### src/rtl/elevator_dispatcher_if.sv
// Button-latch handshake between the request latches and the elevator dispatcher.
// The dispatcher consumes latched requests and returns one-cycle clear pulses plus car status.
interface elevator_dispatcher_if #(
    parameter int FLOORS     = 8,
    parameter int FLOOR_BITS = 3
);
    logic [FLOORS-1:0]     active_in_levels;
    logic [FLOORS-1:0]     active_out_up_levels;
    logic [FLOORS-1:0]     active_out_down_levels;
    logic [FLOORS-1:0]     inactivate_in_levels;
    logic [FLOORS-1:0]     inactivate_out_up_levels;
    logic [FLOORS-1:0]     inactivate_out_down_levels;
    logic [FLOOR_BITS-1:0] current_floor;
    logic                  dir_up;
    logic                  motor_up;
    logic                  motor_down;
    logic                  door_open;

    modport master (
        output active_in_levels, active_out_up_levels, active_out_down_levels,
        input  inactivate_in_levels, inactivate_out_up_levels, inactivate_out_down_levels,
        input  current_floor, dir_up, motor_up, motor_down, door_open
    );

    modport slave (
        input  active_in_levels, active_out_up_levels, active_out_down_levels,
        output inactivate_in_levels, inactivate_out_up_levels, inactivate_out_down_levels,
        output current_floor, dir_up, motor_up, motor_down, door_open
    );
endinterface

### src/rtl/elevator_dispatcher.sv
// Collective (SCAN) elevator dispatcher: tracks car position with travel/door timers,
// drives motor and door, and returns one-cycle clear pulses for served requests.
module elevator_dispatcher #(
    parameter int FLOORS        = 8,
    parameter int FLOOR_BITS    = 3,
    parameter int TRAVEL_CYCLES = 16,
    parameter int DOOR_CYCLES   = 32
) (
    input  logic                 clk,
    input  logic                 reset,
    elevator_dispatcher_if.slave bus
);
    localparam int TMAX       = (TRAVEL_CYCLES > DOOR_CYCLES) ? TRAVEL_CYCLES : DOOR_CYCLES;
    localparam int TIMER_BITS = $clog2(TMAX);
    localparam logic [TIMER_BITS-1:0] TRAVEL_LOAD = TIMER_BITS'(TRAVEL_CYCLES - 1);
    localparam logic [TIMER_BITS-1:0] DOOR_LOAD   = TIMER_BITS'(DOOR_CYCLES - 1);
    localparam logic [TIMER_BITS-1:0] TIMER_ZERO  = {TIMER_BITS{1'b0}};
    localparam logic [FLOORS-1:0]     NO_BITS     = {FLOORS{1'b0}};

    typedef enum logic [1:0] {
        IDLE = 2'd0,
        MOVE = 2'd1,
        DOOR = 2'd2
    } state_e;

    state_e                state_q, state_d;
    logic [FLOOR_BITS-1:0] floor_q, floor_d;
    logic                  dir_q, dir_d;
    logic [TIMER_BITS-1:0] timer_q, timer_d;
    logic [FLOORS-1:0]     clr_in_q, clr_in_d;
    logic [FLOORS-1:0]     clr_up_q, clr_up_d;
    logic [FLOORS-1:0]     clr_dn_q, clr_dn_d;
    logic                  motor_up_q, motor_up_d;
    logic                  motor_dn_q, motor_dn_d;
    logic                  door_q, door_d;

    logic [FLOORS-1:0]     in_s, up_s, dn_s, req_s;
    logic [FLOOR_BITS-1:0] nf_s;
    logic                  above_s, below_s, here_s;
    logic                  beyond_up_s, beyond_dn_s, beyond_s;
    logic                  match_here_s, stop_s;

    // A bit whose clear pulse is in flight is still set in the latch for one more cycle; treat it as served.
    assign in_s  = bus.active_in_levels       & ~clr_in_q;
    assign up_s  = bus.active_out_up_levels   & ~clr_up_q;
    assign dn_s  = bus.active_out_down_levels & ~clr_dn_q;
    assign req_s = in_s | up_s | dn_s;

    // Neighbour floor and request-position summaries relative to the car and to the next floor.
    always_comb begin
        above_s     = 1'b0;
        below_s     = 1'b0;
        beyond_up_s = 1'b0;
        beyond_dn_s = 1'b0;
        if (dir_q) begin
            nf_s = floor_q + FLOOR_BITS'(1);
        end else begin
            nf_s = floor_q - FLOOR_BITS'(1);
        end
        for (int i = 0; i < FLOORS; i++) begin
            above_s     = above_s     | (req_s[i] & (i > int'(floor_q)));
            below_s     = below_s     | (req_s[i] & (i < int'(floor_q)));
            beyond_up_s = beyond_up_s | (req_s[i] & (i > int'(nf_s)));
            beyond_dn_s = beyond_dn_s | (req_s[i] & (i < int'(nf_s)));
        end
        here_s       = req_s[floor_q];
        beyond_s     = dir_q ? beyond_up_s : beyond_dn_s;
        match_here_s = in_s[floor_q] | (dir_q ? up_s[floor_q] : dn_s[floor_q]);
        stop_s       = in_s[nf_s] | (dir_q ? up_s[nf_s] : dn_s[nf_s]) | ~beyond_s;
    end

    // Next-state, position, direction, timer and clear-pulse decisions.
    always_comb begin
        state_d  = state_q;
        floor_d  = floor_q;
        dir_d    = dir_q;
        timer_d  = timer_q;
        clr_in_d = NO_BITS;
        clr_up_d = NO_BITS;
        clr_dn_d = NO_BITS;
        case (state_q)
            IDLE: begin
                if (here_s) begin
                    state_d           = DOOR;
                    timer_d           = DOOR_LOAD;
                    clr_in_d[floor_q] = in_s[floor_q];
                    clr_up_d[floor_q] = up_s[floor_q];
                    clr_dn_d[floor_q] = dn_s[floor_q];
                end else if (dir_q ? above_s : below_s) begin
                    state_d = MOVE;
                    timer_d = TRAVEL_LOAD;
                end else if (dir_q ? below_s : above_s) begin
                    state_d = MOVE;
                    timer_d = TRAVEL_LOAD;
                    dir_d   = ~dir_q;
                end else begin
                    state_d = IDLE;
                end
            end
            MOVE: begin
                if (timer_q == TIMER_ZERO) begin
                    floor_d = nf_s;
                    if (stop_s) begin
                        // With nothing further ahead the car turns around here, so both hall calls are served.
                        state_d        = DOOR;
                        timer_d        = DOOR_LOAD;
                        dir_d          = beyond_s ? dir_q : ~dir_q;
                        clr_in_d[nf_s] = in_s[nf_s];
                        clr_up_d[nf_s] = up_s[nf_s] & (dir_q | ~beyond_s);
                        clr_dn_d[nf_s] = dn_s[nf_s] & (~dir_q | ~beyond_s);
                    end else begin
                        timer_d = TRAVEL_LOAD;
                    end
                end else begin
                    timer_d = timer_q - TIMER_BITS'(1);
                end
            end
            DOOR: begin
                if (match_here_s) begin
                    timer_d           = DOOR_LOAD;
                    clr_in_d[floor_q] = in_s[floor_q];
                    clr_up_d[floor_q] = up_s[floor_q] & dir_q;
                    clr_dn_d[floor_q] = dn_s[floor_q] & ~dir_q;
                end else if (timer_q == TIMER_ZERO) begin
                    state_d = IDLE;
                end else begin
                    timer_d = timer_q - TIMER_BITS'(1);
                end
            end
            default: begin
                state_d = IDLE;
            end
        endcase
        motor_up_d = (state_d == MOVE) & dir_d;
        motor_dn_d = (state_d == MOVE) & ~dir_d;
        door_d     = (state_d == DOOR);
    end

    // State and registered outputs.
    always_ff @(posedge clk or posedge reset) begin
        if (reset) begin
            state_q    <= IDLE;
            floor_q    <= {FLOOR_BITS{1'b0}};
            dir_q      <= 1'b1;
            timer_q    <= TIMER_ZERO;
            clr_in_q   <= NO_BITS;
            clr_up_q   <= NO_BITS;
            clr_dn_q   <= NO_BITS;
            motor_up_q <= 1'b0;
            motor_dn_q <= 1'b0;
            door_q     <= 1'b0;
        end else begin
            state_q    <= state_d;
            floor_q    <= floor_d;
            dir_q      <= dir_d;
            timer_q    <= timer_d;
            clr_in_q   <= clr_in_d;
            clr_up_q   <= clr_up_d;
            clr_dn_q   <= clr_dn_d;
            motor_up_q <= motor_up_d;
            motor_dn_q <= motor_dn_d;
            door_q     <= door_d;
        end
    end

    assign bus.inactivate_in_levels       = clr_in_q;
    assign bus.inactivate_out_up_levels   = clr_up_q;
    assign bus.inactivate_out_down_levels = clr_dn_q;
    assign bus.current_floor              = floor_q;
    assign bus.dir_up                     = dir_q;
    assign bus.motor_up                   = motor_up_q;
    assign bus.motor_down                 = motor_dn_q;
    assign bus.door_open                  = door_q;
endmodule

### src/flat_wrapper.sv
// flat-port wrapper written by rule: the top's interface ports become plain ports
module elevator_dispatcher_flat 
#(
    parameter int FLOORS        = 8,
    parameter int FLOOR_BITS    = 3,
    parameter int TRAVEL_CYCLES = 16,
    parameter int DOOR_CYCLES   = 32
)
  (clk, reset, bus_active_in_levels, bus_active_out_up_levels, bus_active_out_down_levels, bus_inactivate_in_levels, bus_inactivate_out_up_levels, bus_inactivate_out_down_levels, bus_current_floor, bus_dir_up, bus_motor_up, bus_motor_down, bus_door_open);
  elevator_dispatcher_if #(.FLOORS(FLOORS), .FLOOR_BITS(FLOOR_BITS)) bus_i ();
  input  logic clk;
  input  logic reset;
  input wire logic [$bits(bus_i.active_in_levels)-1:0] bus_active_in_levels;
  input wire logic [$bits(bus_i.active_out_up_levels)-1:0] bus_active_out_up_levels;
  input wire logic [$bits(bus_i.active_out_down_levels)-1:0] bus_active_out_down_levels;
  output wire logic [$bits(bus_i.inactivate_in_levels)-1:0] bus_inactivate_in_levels;
  output wire logic [$bits(bus_i.inactivate_out_up_levels)-1:0] bus_inactivate_out_up_levels;
  output wire logic [$bits(bus_i.inactivate_out_down_levels)-1:0] bus_inactivate_out_down_levels;
  output wire logic [$bits(bus_i.current_floor)-1:0] bus_current_floor;
  output wire logic [$bits(bus_i.dir_up)-1:0] bus_dir_up;
  output wire logic [$bits(bus_i.motor_up)-1:0] bus_motor_up;
  output wire logic [$bits(bus_i.motor_down)-1:0] bus_motor_down;
  output wire logic [$bits(bus_i.door_open)-1:0] bus_door_open;
  assign bus_i.active_in_levels = bus_active_in_levels;
  assign bus_i.active_out_up_levels = bus_active_out_up_levels;
  assign bus_i.active_out_down_levels = bus_active_out_down_levels;
  assign bus_inactivate_in_levels = bus_i.inactivate_in_levels;
  assign bus_inactivate_out_up_levels = bus_i.inactivate_out_up_levels;
  assign bus_inactivate_out_down_levels = bus_i.inactivate_out_down_levels;
  assign bus_current_floor = bus_i.current_floor;
  assign bus_dir_up = bus_i.dir_up;
  assign bus_motor_up = bus_i.motor_up;
  assign bus_motor_down = bus_i.motor_down;
  assign bus_door_open = bus_i.door_open;
  elevator_dispatcher #(.FLOORS(FLOORS), .FLOOR_BITS(FLOOR_BITS), .TRAVEL_CYCLES(TRAVEL_CYCLES), .DOOR_CYCLES(DOOR_CYCLES)) u_core (.clk(clk), .reset(reset), .bus(bus_i));
endmodule
### config.mk
export PLATFORM = ihp-sg13g2
export DESIGN_NAME = elevator_dispatcher_flat
export DESIGN_NICKNAME = d
export VERILOG_FILES = /design/src/rtl/elevator_dispatcher_if.sv /design/src/rtl/elevator_dispatcher.sv /design/src/flat_wrapper.sv
export SDC_FILE = /design/constraint.sdc
export NUM_CORES = 1
export LEC_CHECK = 0
export ABC_AREA = 1
export BUFFER_PORTS_ARGS = -buffer_cell sg13g2_buf_2
export CAP_MARGIN = 20
export CORE_MARGIN = 20
export CORE_UTILIZATION = 35
export CTS_CLUSTER_DIAMETER = 60
export DETAILED_ROUTE_END_ITERATION = 6
export GPL_ROUTABILITY_DRIVEN = 0
export HOLD_SLACK_MARGIN = 0.06
export PLACE_DENSITY = 0.56
export SYNTH_ARGS = -nofsm -noshare
export SYNTH_HDL_FRONTEND = slang
export SYNTH_SLANG_ARGS = --single-unit
### constraint.sdc
create_clock -name clk -period 1.45 [get_ports clk]
set_input_delay 0.29 -clock clk [delete_from_list [all_inputs] [get_ports clk]]
set_output_delay 0.29 -clock clk [all_outputs]
set_load 0.03 [all_outputs]
==> flow_metrics.tcl, run 1 <==
set metrics [dict create \
    metal4_length_microns 625 \
    drtAntennaViolNets 0 \
    grt_antenna_before_repair 0 \
    drt-total-wl_microns 15300 \
    synth.distinct_cells 28 \
    cp-startpoint "u_core.bus.current_floor[0]" \
    cp-end-kind "register" \
    final_cells 663 \
    fmax_ghz 0.640 \
    timing.final.ws_setup_ps -112 \
    io_pins 57 \
    final-hold-violation-count 0 \
    cp_data_required_time_ps 1560 \
    final_cell_mix "buf_1 (127), buf_2 (78), nand2_1 (74), nor2_1 (66), inv_1 (45)" \
    fin_area_sq_mm 0.00722 \
    min_path_type "register to register" \
    multi_input_area_sq_mm 0.00308 \
    min_from "u_core.timer_q[1]" \
    drtIter0Drc 186 \
    netlist.area_leader.share_pct 35.6 \
    gr-total-overflow 0 \
    drv_fanout 0 \
    die_area_sq_mm 0.0258 \
    peakVddDrop_uv 11200 \
    ys.warnings.count 1 \
    clk_pin_slew_ps 50 \
    clock_latency_ps 230 \
    status "finished, violations left" \
    wl_metal2_microns 7960 \
    wl_metal3_microns 6690 \
    min_period_over_period_pct 108 \
    first_global_vias 3738 \
    n_tap_cell 0 \
    cts_root_buf "buf_4" \
    diodes 0 \
    grt_pass1_wl_microns 24100 \
    finalMaxSlewViolations 0 \
    worst-setup-path-type "register to register" \
    p_leak_nw 455 \
    power.density_mw_per_mm2 517 \
    drc 0 \
    final_common_cell "buf_1" \
    cts_tree "done" \
    cp.arrival_ps 1670 \
    nets 684 \
    critPathMaxFanout 7 \
    numPortBuffers 56 \
    design.core.area_sq_mm 0.0141 \
    setup_violations 21 \
    postSynthCellCount 442 \
    cts_max_path_buffers 2 \
    power_w 0.00373 \
    worstReg2RegStart "u_core.bus.current_floor[0]" \
    drv_cap 0 \
    wl_per_cell_microns 23.1 \
    dr.pass1.iters 6 \
    startpoint_type "register" \
    syn_nets 468 \
    ys_seq_area_share_pct 35.6 \
    fill_cells 903 \
    netlist.top_cell.by_area "dfrbpq_1" \
    dp_hpwl_microns 12300 \
    regArea_sq_mm 0.00182 \
    dieWidth_microns 161 \
    tightest_slew_ps 256 \
    rsz0062_at_grt "true" \
    grt_use_total_pct 8.18 \
    areaGrowthSynthToFinish_pct 41.8 \
    synth_seq_cells 37 \
    routed.top_layer "Metal5" \
    place_inst 623 \
    period_needed_ps 1560 \
    clock_sinks 37 \
    place_area_sq_mm 0.00662 \
    grt_max_degree 9 \
    dr_total_vias 3683 \
    htree_levels 3 \
    syn_avg_cell_area_sq_um 11.5 \
    violations "negative setup slack" \
    routed_via_density 5.56 \
    dieHeight_microns 161 \
    rows 31 \
    cts_buffers 9 \
    fin_skew_ps 12.2 \
    start_util_pct 36.2 \
    slew_headroom_pct 89.8 \
    drive_above_1_share_pct 26.4 \
    syn-cell-area_sq_mm 0.00509 \
    yosys-top-cells-area "dfrbpq_1 (36%), nand2_1 (13%), nor2_1 (11%), o21ai_1 (6.4%), inv_1 (5.3%)" \
]
==> synth_stat cells <==
cell and n:
nand2_1 92, nor2_1 79, inv_1 50, dfrbpq_1 37
o21ai_1 36, nand3_1 30, a21oi_1 27, nor3_1 21
nand2_2 17, nor2b_1 12, a22oi_1 10, nand2b_1 6
buf_1 5, and2_1 3, inv_2 2, inv_4 2
nor2_2 2, a221oi_1 1, buf_4 1, buf_8 1
mux2_1 1, nand3b_1 1, nand4_1 1, nor2b_2 1
nor4_1 1, or2_1 1, or3_1 1, xnor2_1 1
==> flip-flops by register name, summed over array words and instances (netlist names) <==
| register | flops |
|---|---|
| u_core.timer_q | 5 |
| u_core.bus.inactivate_in_levels | 8 |
| u_core.bus.inactivate_out_up_levels | 8 |
| u_core.state_q | 1 |
| u_core.bus.inactivate_out_down_levels | 8 |
| u_core.bus.current_floor | 3 |
| u_core.bus.door_open | 1 |
| u_core.bus.motor_down | 1 |
| u_core.bus.motor_up | 1 |
| u_core.bus.dir_up | 1 |
==> stage by stage <==
step / util [%] / setup slack, ps / hold WS [ps] / TNS (ps)
final: 51.4 / -112 / 308 / -1130
after floorplan: - / 1.45 / 278 / 0
after global placement: 47.0 / -141 / 293 / -2170
after CTS: 50.7 / -53.8 / 312 / -459
after detailed placement: 47.0 / -151 / 298 / -3120
after global routing: 51.4 / -229 / 343 / -4440
==> final timing paths <==
check,endpoint,slack (ps),cells past startpoint
max in group asynchronous,u_core.bus.current_floor[2],720,3
min,u_core.timer_q[1],310,2
min in group asynchronous,u_core.bus.inactivate_out_up_levels[3],400,2
min reg2reg,u_core.timer_q[1],310,2
max,u_core.bus.motor_down,-110,16
max reg2reg,u_core.bus.motor_down,-110,16
==> logic make-up (layout without fill, tap and decap cells) <==
family                 count (synthesis)  after routing  synth area share, %
XOR/XNOR                               1              1                0.285
AND/OR/NAND/NOR                      268            268                 42.6
multiplexers                           1              1                0.356
buffers and inverters                 61            282                 7.52
flip-flops                            37             37                 35.6
AO/OA/AOI/OAI                         74             74                 13.6
==> report_power, final <==
group	switching (W)	total, W	internal [W]
Clock	0.000266	0.000531	0.000265
Combinational	0.000987	0.00165	0.000659
Sequential	0.0000372	0.00155	0.00152
Total	0.00129	0.00373	0.00244
==> repair_timing <==
item                                    CTS  global route
hold buffers                              0             0
setup buffers                            25             6
pin swaps                                28            18
endpoints found under the setup margin   34            34
gates resized for setup                  45            19
==> worst max-delay path, cell delays in order, from the launching register on <==
cell	delay, ps
dfrbpq_2	240
buf_1	100
nand2_2	60
nand3_1	60
nand2_2	110
nor2_1	130
nand2_2	70
nand2_2	40
nand2_2	50
nor2_2	70
nand2_2	70
buf_2	80
o21ai_1	120
nand2_2	90
nand2_1	40
nand2_1	50
a21oi_1	60
==> layer usage <==
metal,vias up,GRT usage [%]
Metal1,1892,-
Metal2,1670,20.6
Metal3,119,13.0
Metal4,2,0.0527
Metal5,-,0
==> area by class of cell <==
| cell class | count | share of cell area [%] |
|---|---|---|
| inverter | 54 | 4.52 |
| sequential | 37 | 25.2 |
| timing repair buffer | 212 | 25.2 |
| multi-input combinational | 344 | 42.6 |
| clock inverter | 3 | 0.226 |
| clock buffer | 13 | 2.21 |
(Power assumes the default switching activity.)
==> run 2: changes to the inputs <==
TNS_END_PERCENT = 50   (was unset)
==> flow_metrics.tcl, run 2 (synthesis gave the netlist of run 1 again) <==
set metrics [dict create \
    start_util_pct 36.2 \
    drv_cap 0 \
    cp-startpoint "u_core.bus.current_floor[0]" \
    io_pins 57 \
    wl_metal2_microns 7900 \
    n_tap_cell 0 \
    rsz0062_at_grt "true" \
    finalMaxSlewViolations 0 \
    slew_headroom_pct 89.8 \
    drive_above_1_share_pct 26.4 \
    rows 31 \
    p_sw_w 0.00129 \
    setup_violations 19 \
    grt_pass1_wl_microns 24100 \
    grt_max_degree 9 \
    pre_cts_ws_ps -151 \
    cp-end-kind "register" \
    fin_skew_ps 12.2 \
    p_seq_share_pct 41.7 \
    timing.rr.end "u_core.bus.motor_down" \
    crit_path_top_delay_cell "dfrbpq_2" \
    grt_use_total_pct 8.18 \
    clock_latency_ps 230 \
    min_period_over_period_pct 108 \
    p_leak_nw 456 \
    drv_fanout 0 \
    power.density_mw_per_mm2 518 \
    wl_per_cell_microns 23.1 \
    drtAntennaViolNets 0 \
    endpoint "u_core.bus.motor_down" \
    routed_via_density 5.57 \
    cp.arrival_ps 1680 \
    cts_tree "done" \
    cp_data_required_time_ps 1560 \
    grt_antenna_before_repair 0 \
    tightest_slew_ps 255 \
    dr_total_vias 3674 \
    cts_max_path_buffers 2 \
    fmax_ghz 0.639 \
    p_int_w 0.00244 \
    worstReg2RegStart "u_core.bus.current_floor[0]" \
    min_path_type "register to register" \
    die_area_sq_mm 0.0258 \
    timing.final.ws_setup_ps -114 \
    gr-total-overflow 0 \
    diodes 0 \
    rrSetupSlack_ps -110 \
    final-hold-violation-count 0 \
    cts_buffers 9 \
    wl_metal3_microns 6640 \
    dieHeight_microns 161 \
    metal4_length_microns 677 \
    areaGrowthSynthToFinish_pct 41.3 \
    peakVddDrop_uv 11200 \
    clk_pin_slew_ps 50 \
    drc 0 \
    final_common_cell "buf_1" \
    design.core.area_sq_mm 0.0141 \
    dieWidth_microns 161 \
    period_needed_ps 1560 \
    numPortBuffers 56 \
    first_global_vias 3738 \
    worst-setup-path-type "register to register" \
    combPwrFrac_pct 44.0 \
    worstPathCellList "buf_1 > nand2_2 > nand3_1 > nand2_2 > nor2_1 > nand2_2 > nand2_2 > nand2_2 > nor2_2 > nand2_2 > buf_2 > o21ai_1 > nand2_2 > nand2_1 > nand2_1 > a21oi_1" \
    dp_hpwl_microns 12300 \
    clock_sinks 37 \
    p_sw_share_pct 34.6 \
    finalSetupTns_ps -1110 \
    htree_levels 3 \
    final_cell_mix "buf_1 (124), buf_2 (78), nand2_1 (74), nor2_1 (67), inv_1 (45)" \
    cpPeakStageDelay_ps 240 \
    cts_root_buf "buf_4" \
    drt-total-wl_microns 15300 \
    critPathMaxFanout 7 \
    dr.pass1.iters 5 \
    p_clk_share_pct 14.2 \
    drtIter0Drc 196 \
    final_core_util_pct 51.2 \
    reg2regPathDepth 16 \
    crit_top_cell "nand2_2" \
    nets 681 \
    startpoint_type "register" \
    status "finished, violations left" \
    violations "negative setup slack" \
]
## run 2: cell count changes in the layout (fill, tap and decap cells not counted), sizes merged
| cell | before | now |
|---|---|---|
| buf | 225 | 222 |
## run 2: stage by stage
stage	instances	total power, W	area [sq um]	hold slack [ps]
floorplan	442	0.00233	5100	278
global placement	623	0.00296	6620	293
detailed placement	623	0.00296	6620	298
CTS	659	0.00366	7130	312
global route	660	0.00395	7190	343
finish	660	0.00373	7190	308
## run 2: final cells by class
cell class                 instances  area (sq um)
inverter                          54           323
timing repair buffer             209          1800
clock buffer                      13           160
multi-input combinational        344          3080
fill                             904          6870
sequential                        37          1820
clock inverter                     3          16.3
## run 2: per-layer routing
metal,track usage (%),vias to the layer above,part of all wire (%)
Metal5,0,-,0.23
Metal2,20.6,1658,52
Metal3,13.0,124,44
Metal4,0.0527,6,4.4
Metal1,-,1886,-
## run 2: power by group through the flow
stage          Clock [W]  Sequential, W  Combinational, W
4_1_cts         0.000545        0.00155           0.00156
3_3_place_gp           0        0.00157           0.00139
3_5_place_dp           0        0.00157           0.00139
6_report        0.000530        0.00155           0.00164
2_1_floorplan          0        0.00162          0.000713
5_1_grt         0.000583        0.00157           0.00180
## run 2: worst min path at each step
stage	from	to	slack (ps)	depth (start not counted)
after global routing	u_core.timer_q[2]	u_core.timer_q[2]	340	2
after floorplan	u_core.timer_q[1]	u_core.timer_q[1]	280	2
after global placement	u_core.timer_q[2]	u_core.timer_q[2]	290	2
after detailed placement	u_core.timer_q[4]	u_core.timer_q[4]	300	2
after CTS	u_core.timer_q[1]	u_core.timer_q[1]	310	2
final	u_core.timer_q[1]	u_core.timer_q[1]	310	2
## run 2: timing repair
item | in CTS | in global routing
cloned | 0 | 0
pin swaps | 28 | 16
endpoints found under the setup margin | 34 | 34
setup buffers | 25 | 3
hold buffers | 0 | 0
endpoints found under the hold margin | 0 | 0
resized for setup | 45 | 17
## run 2: worst max-delay path: cells and delay by family (launching register included)
family,cells,cell delay (ps)
AOI/OAI and AO/OA,2,180
and+or+nand+nor,12,850
DFF,1,240
buffers and inverters,2,180
==> run 3: changes to the inputs <==
ABC_AREA = unset   (was 1)
==> flow_metrics.tcl, run 3 <==
set metrics [dict create \
    numPortBuffers 56 \
    multi_input_area_sq_mm 0.00331 \
    drc 0 \
    reg2regPathDepth 11 \
    dp_hpwl_microns 12800 \
    htree_levels 3 \
    final_common_cell "buf_1" \
    worstPathCellList "buf_8 > inv_2 > mux4_1 > a22oi_1 > a221oi_1 > buf_2 > and2_1 > a221oi_1 > buf_2 > o21ai_1 > o21ai_1" \
    synth.distinct_cells 34 \
    hold_path_end "u_core.timer_q[2]" \
    rsz0062_at_grt "true" \
    wl_metal2_microns 8310 \
    timing.rr.end "u_core.timer_q[1]" \
    tightest_slew_ps 295 \
    drt-total-wl_microns 16000 \
    cp_data_required_time_ps 1560 \
    synth_compound_area_share_pct 15.8 \
    cts_buffers 9 \
    routed_via_density 5.93 \
    wl_metal3_microns 6840 \
    yosys-top-cells-area "dfrbpq_1 (33%), nand2b_1 (7.0%), o21ai_1 (6.2%), mux4_1 (5.6%), nor2_1 (5.6%)" \
    final_cells 606 \
    min_from "u_core.timer_q[2]" \
    cts_max_path_buffers 2 \
    drive_above_1_share_pct 24.4 \
    areaGrowthSynthToFinish_pct 40.2 \
    grt_pass1_wl_microns 24000 \
    syn_nets 410 \
    drtIter0Drc 237 \
    ys.warnings.count 1 \
    min_period_over_period_pct 112 \
    netlist.area_leader.share_pct 33.4 \
    diodes 0 \
    timing.final.ws_setup_ps -177 \
    die_area_sq_mm 0.0270 \
    final-hold-violation-count 0 \
    cp.arrival_ps 1730 \
    rows 32 \
    nets 627 \
    metal4_length_microns 816 \
    synthMuxAreaShare_pct 9.37 \
    synth-simple-area-share_pct 32.6 \
    critPathMaxFanout 6 \
    fin_skew_ps 6.51 \
    startpoint_type "register" \
    grt.busiest_layer "Metal2" \
    first_global_vias 3488 \
    min_path_cells 1 \
    use_metal4_pct 0.239 \
    peakVddDrop_uv 6040 \
    grt_max_degree 9 \
    cts_tree "done" \
    start_util_pct 36.2 \
    ys_top_cells_by_count "nand2b_1 (42), nor2_1 (42), dfrbpq_1 (37), o21ai_1 (37), nand2_1 (30)" \
    clock_latency_ps 230 \
    metal2_usage_pct 20.3 \
    dieWidth_microns 164 \
    grt_antenna_before_repair 0 \
    clk_pin_slew_ps 50 \
    setup_violations 26 \
    cts_root_buf "buf_4" \
    worstReg2RegStart "u_core.bus.current_floor[2]" \
    final_core_util_pct 50.7 \
    drv_cap 0 \
    synth_comb_area_leader "simple AND/OR/NAND/NOR gates" \
    slew_headroom_pct 88.2 \
    finalMaxSlewViolations 0 \
    grt.metal3_usage_pct 12.5 \
    wl_per_cell_microns 26.3 \
    syn-cell-area_sq_mm 0.00542 \
    synth_xor_area_share_pct 1.61 \
    drv_fanout 0 \
    gr-total-overflow 0 \
    regArea_sq_mm 0.00182 \
    worst-setup-path-type "register to register" \
    syn_avg_cell_area_sq_um 14.1 \
    ys_seq_area_share_pct 33.4 \
    n_tap_cell 0 \
    crit_path_top_delay_cell "mux4_1" \
    final_cell_mix "buf_1 (136), buf_2 (74), nand2b_1 (39), nor2_1 (38), o21ai_1 (37)" \
    holdWs_ps 305 \
    power.density_mw_per_mm2 393 \
    dr.pass1.iters 4 \
    synth_seq_cells 37 \
    violations "negative setup slack" \
    cts_hold_buffers 0 \
    dr_total_vias 3595 \
    netlist.top_cell.by_area "dfrbpq_1" \
    cpPeakStageDelay_ps 270 \
    power_w 0.00299 \
    drtAntennaViolNets 0 \
    min_path_type "register to register" \
    design.core.area_sq_mm 0.0150 \
    io_pins 57 \
    grt_use_total_pct 8.02 \
    postSynthCellCount 384 \
    rrSetupSlack_ps -180 \
    place_inst 567 \
    dieHeight_microns 164 \
    synth_ff_type "dfrbpq_1" \
    period_needed_ps 1630 \
    status "finished, violations left" \
    fmax_ghz 0.614 \
    cp-end-kind "register" \
    clock_sinks 37 \
    fill_cells 932 \
    p_leak_nw 499 \
]
==> run 3: cell count changes in the layout (fill, tap and decap cells not counted), moves of 14 or more <==
cell,previous run,this run
nand2_1,74,23
inv_1,45,12
nand2b_1,6,39
nor2_1,67,38
nand2_2,35,11
a21o_1,0,14
==> run 3: timing repair <==
action / in CTS / in global routing
pin swaps: 27 / 14
setup buffers: 18 / 16
resized for setup: 19 / 29
endpoints found under the setup margin: 31 / 35
==> run 3: worst max-delay path by stage <==
| stage | start | end | slack [ps] | depth (start not counted) |
|---|---|---|---|---|
| 3_3_place_gp | bus_active_out_up_levels[1] | u_core.timer_q[3] | -250 | 11 |
| 4_1_cts | u_core.bus.current_floor[1] | u_core.timer_q[1] | -130 | 13 |
| 5_1_grt | u_core.bus.current_floor[2] | u_core.timer_q[1] | -250 | 11 |
| 2_1_floorplan | u_core.bus.current_floor[0] | u_core.bus.motor_up | -120 | 9 |
| 3_5_place_dp | bus_active_out_up_levels[1] | u_core.timer_q[2] | -280 | 11 |
| 6_report | u_core.bus.current_floor[2] | u_core.timer_q[1] | -180 | 11 |
==> run 3: cell families (layout without fill, tap and decap cells) <==
kind of cell	Yosys count	after routing
AND/OR/NAND/NOR	200	200
AO/OA/AOI/OAI	81	81
buffers and inverters	41	263
flip-flops	37	37
multiplexers	19	19
XOR/XNOR	6	6
==> run 3: report_power, final <==
| part | total, W | switching (W) | internal [W] |
|---|---|---|---|
| clock network | 0.000533 | 0.000268 | 0.000265 |
| logic | 0.000998 | 0.000515 | 0.000482 |
| registers | 0.00146 | 0.0000249 | 0.00143 |
| total | 0.00299 | 0.000808 | 0.00218 |
==> run 3: worst max-delay path, delay by kind of cell, from the launching register on <==
kind	cells	cell delay (ps)
compound gates	5	500
flops	1	220
mux	1	270
simple gates	1	90
buf+inv	4	440
==> run 3: final cells by class <==
| class | count | area share, % |
|---|---|---|
| multi-input cells | 306 | 43.5 |
| repair buffers | 235 | 29.1 |
| flip-flops and latches | 37 | 23.9 |
| clock buffers | 13 | 2.10 |
| inverters | 12 | 1.12 |
| clock inverters | 3 | 0.215 |
==> run 3: metal layers <==
layer	vias up	share of wire, %
Metal3	156	43
Metal4	0	5.1
Metal1	1819	-
Metal5	-	0
Metal2	1620	52
==> run 3: metrics by stage <==
step                      TNS, ps  worst slack (ps)  area (sq um)
after detailed placement    -5230              -285          7000
after global placement      -4530              -251          7000
after floorplan              -299              -123          5440
after global routing        -5440              -248          7600
final                       -3140              -177          7600
after CTS                   -2450              -132          7420
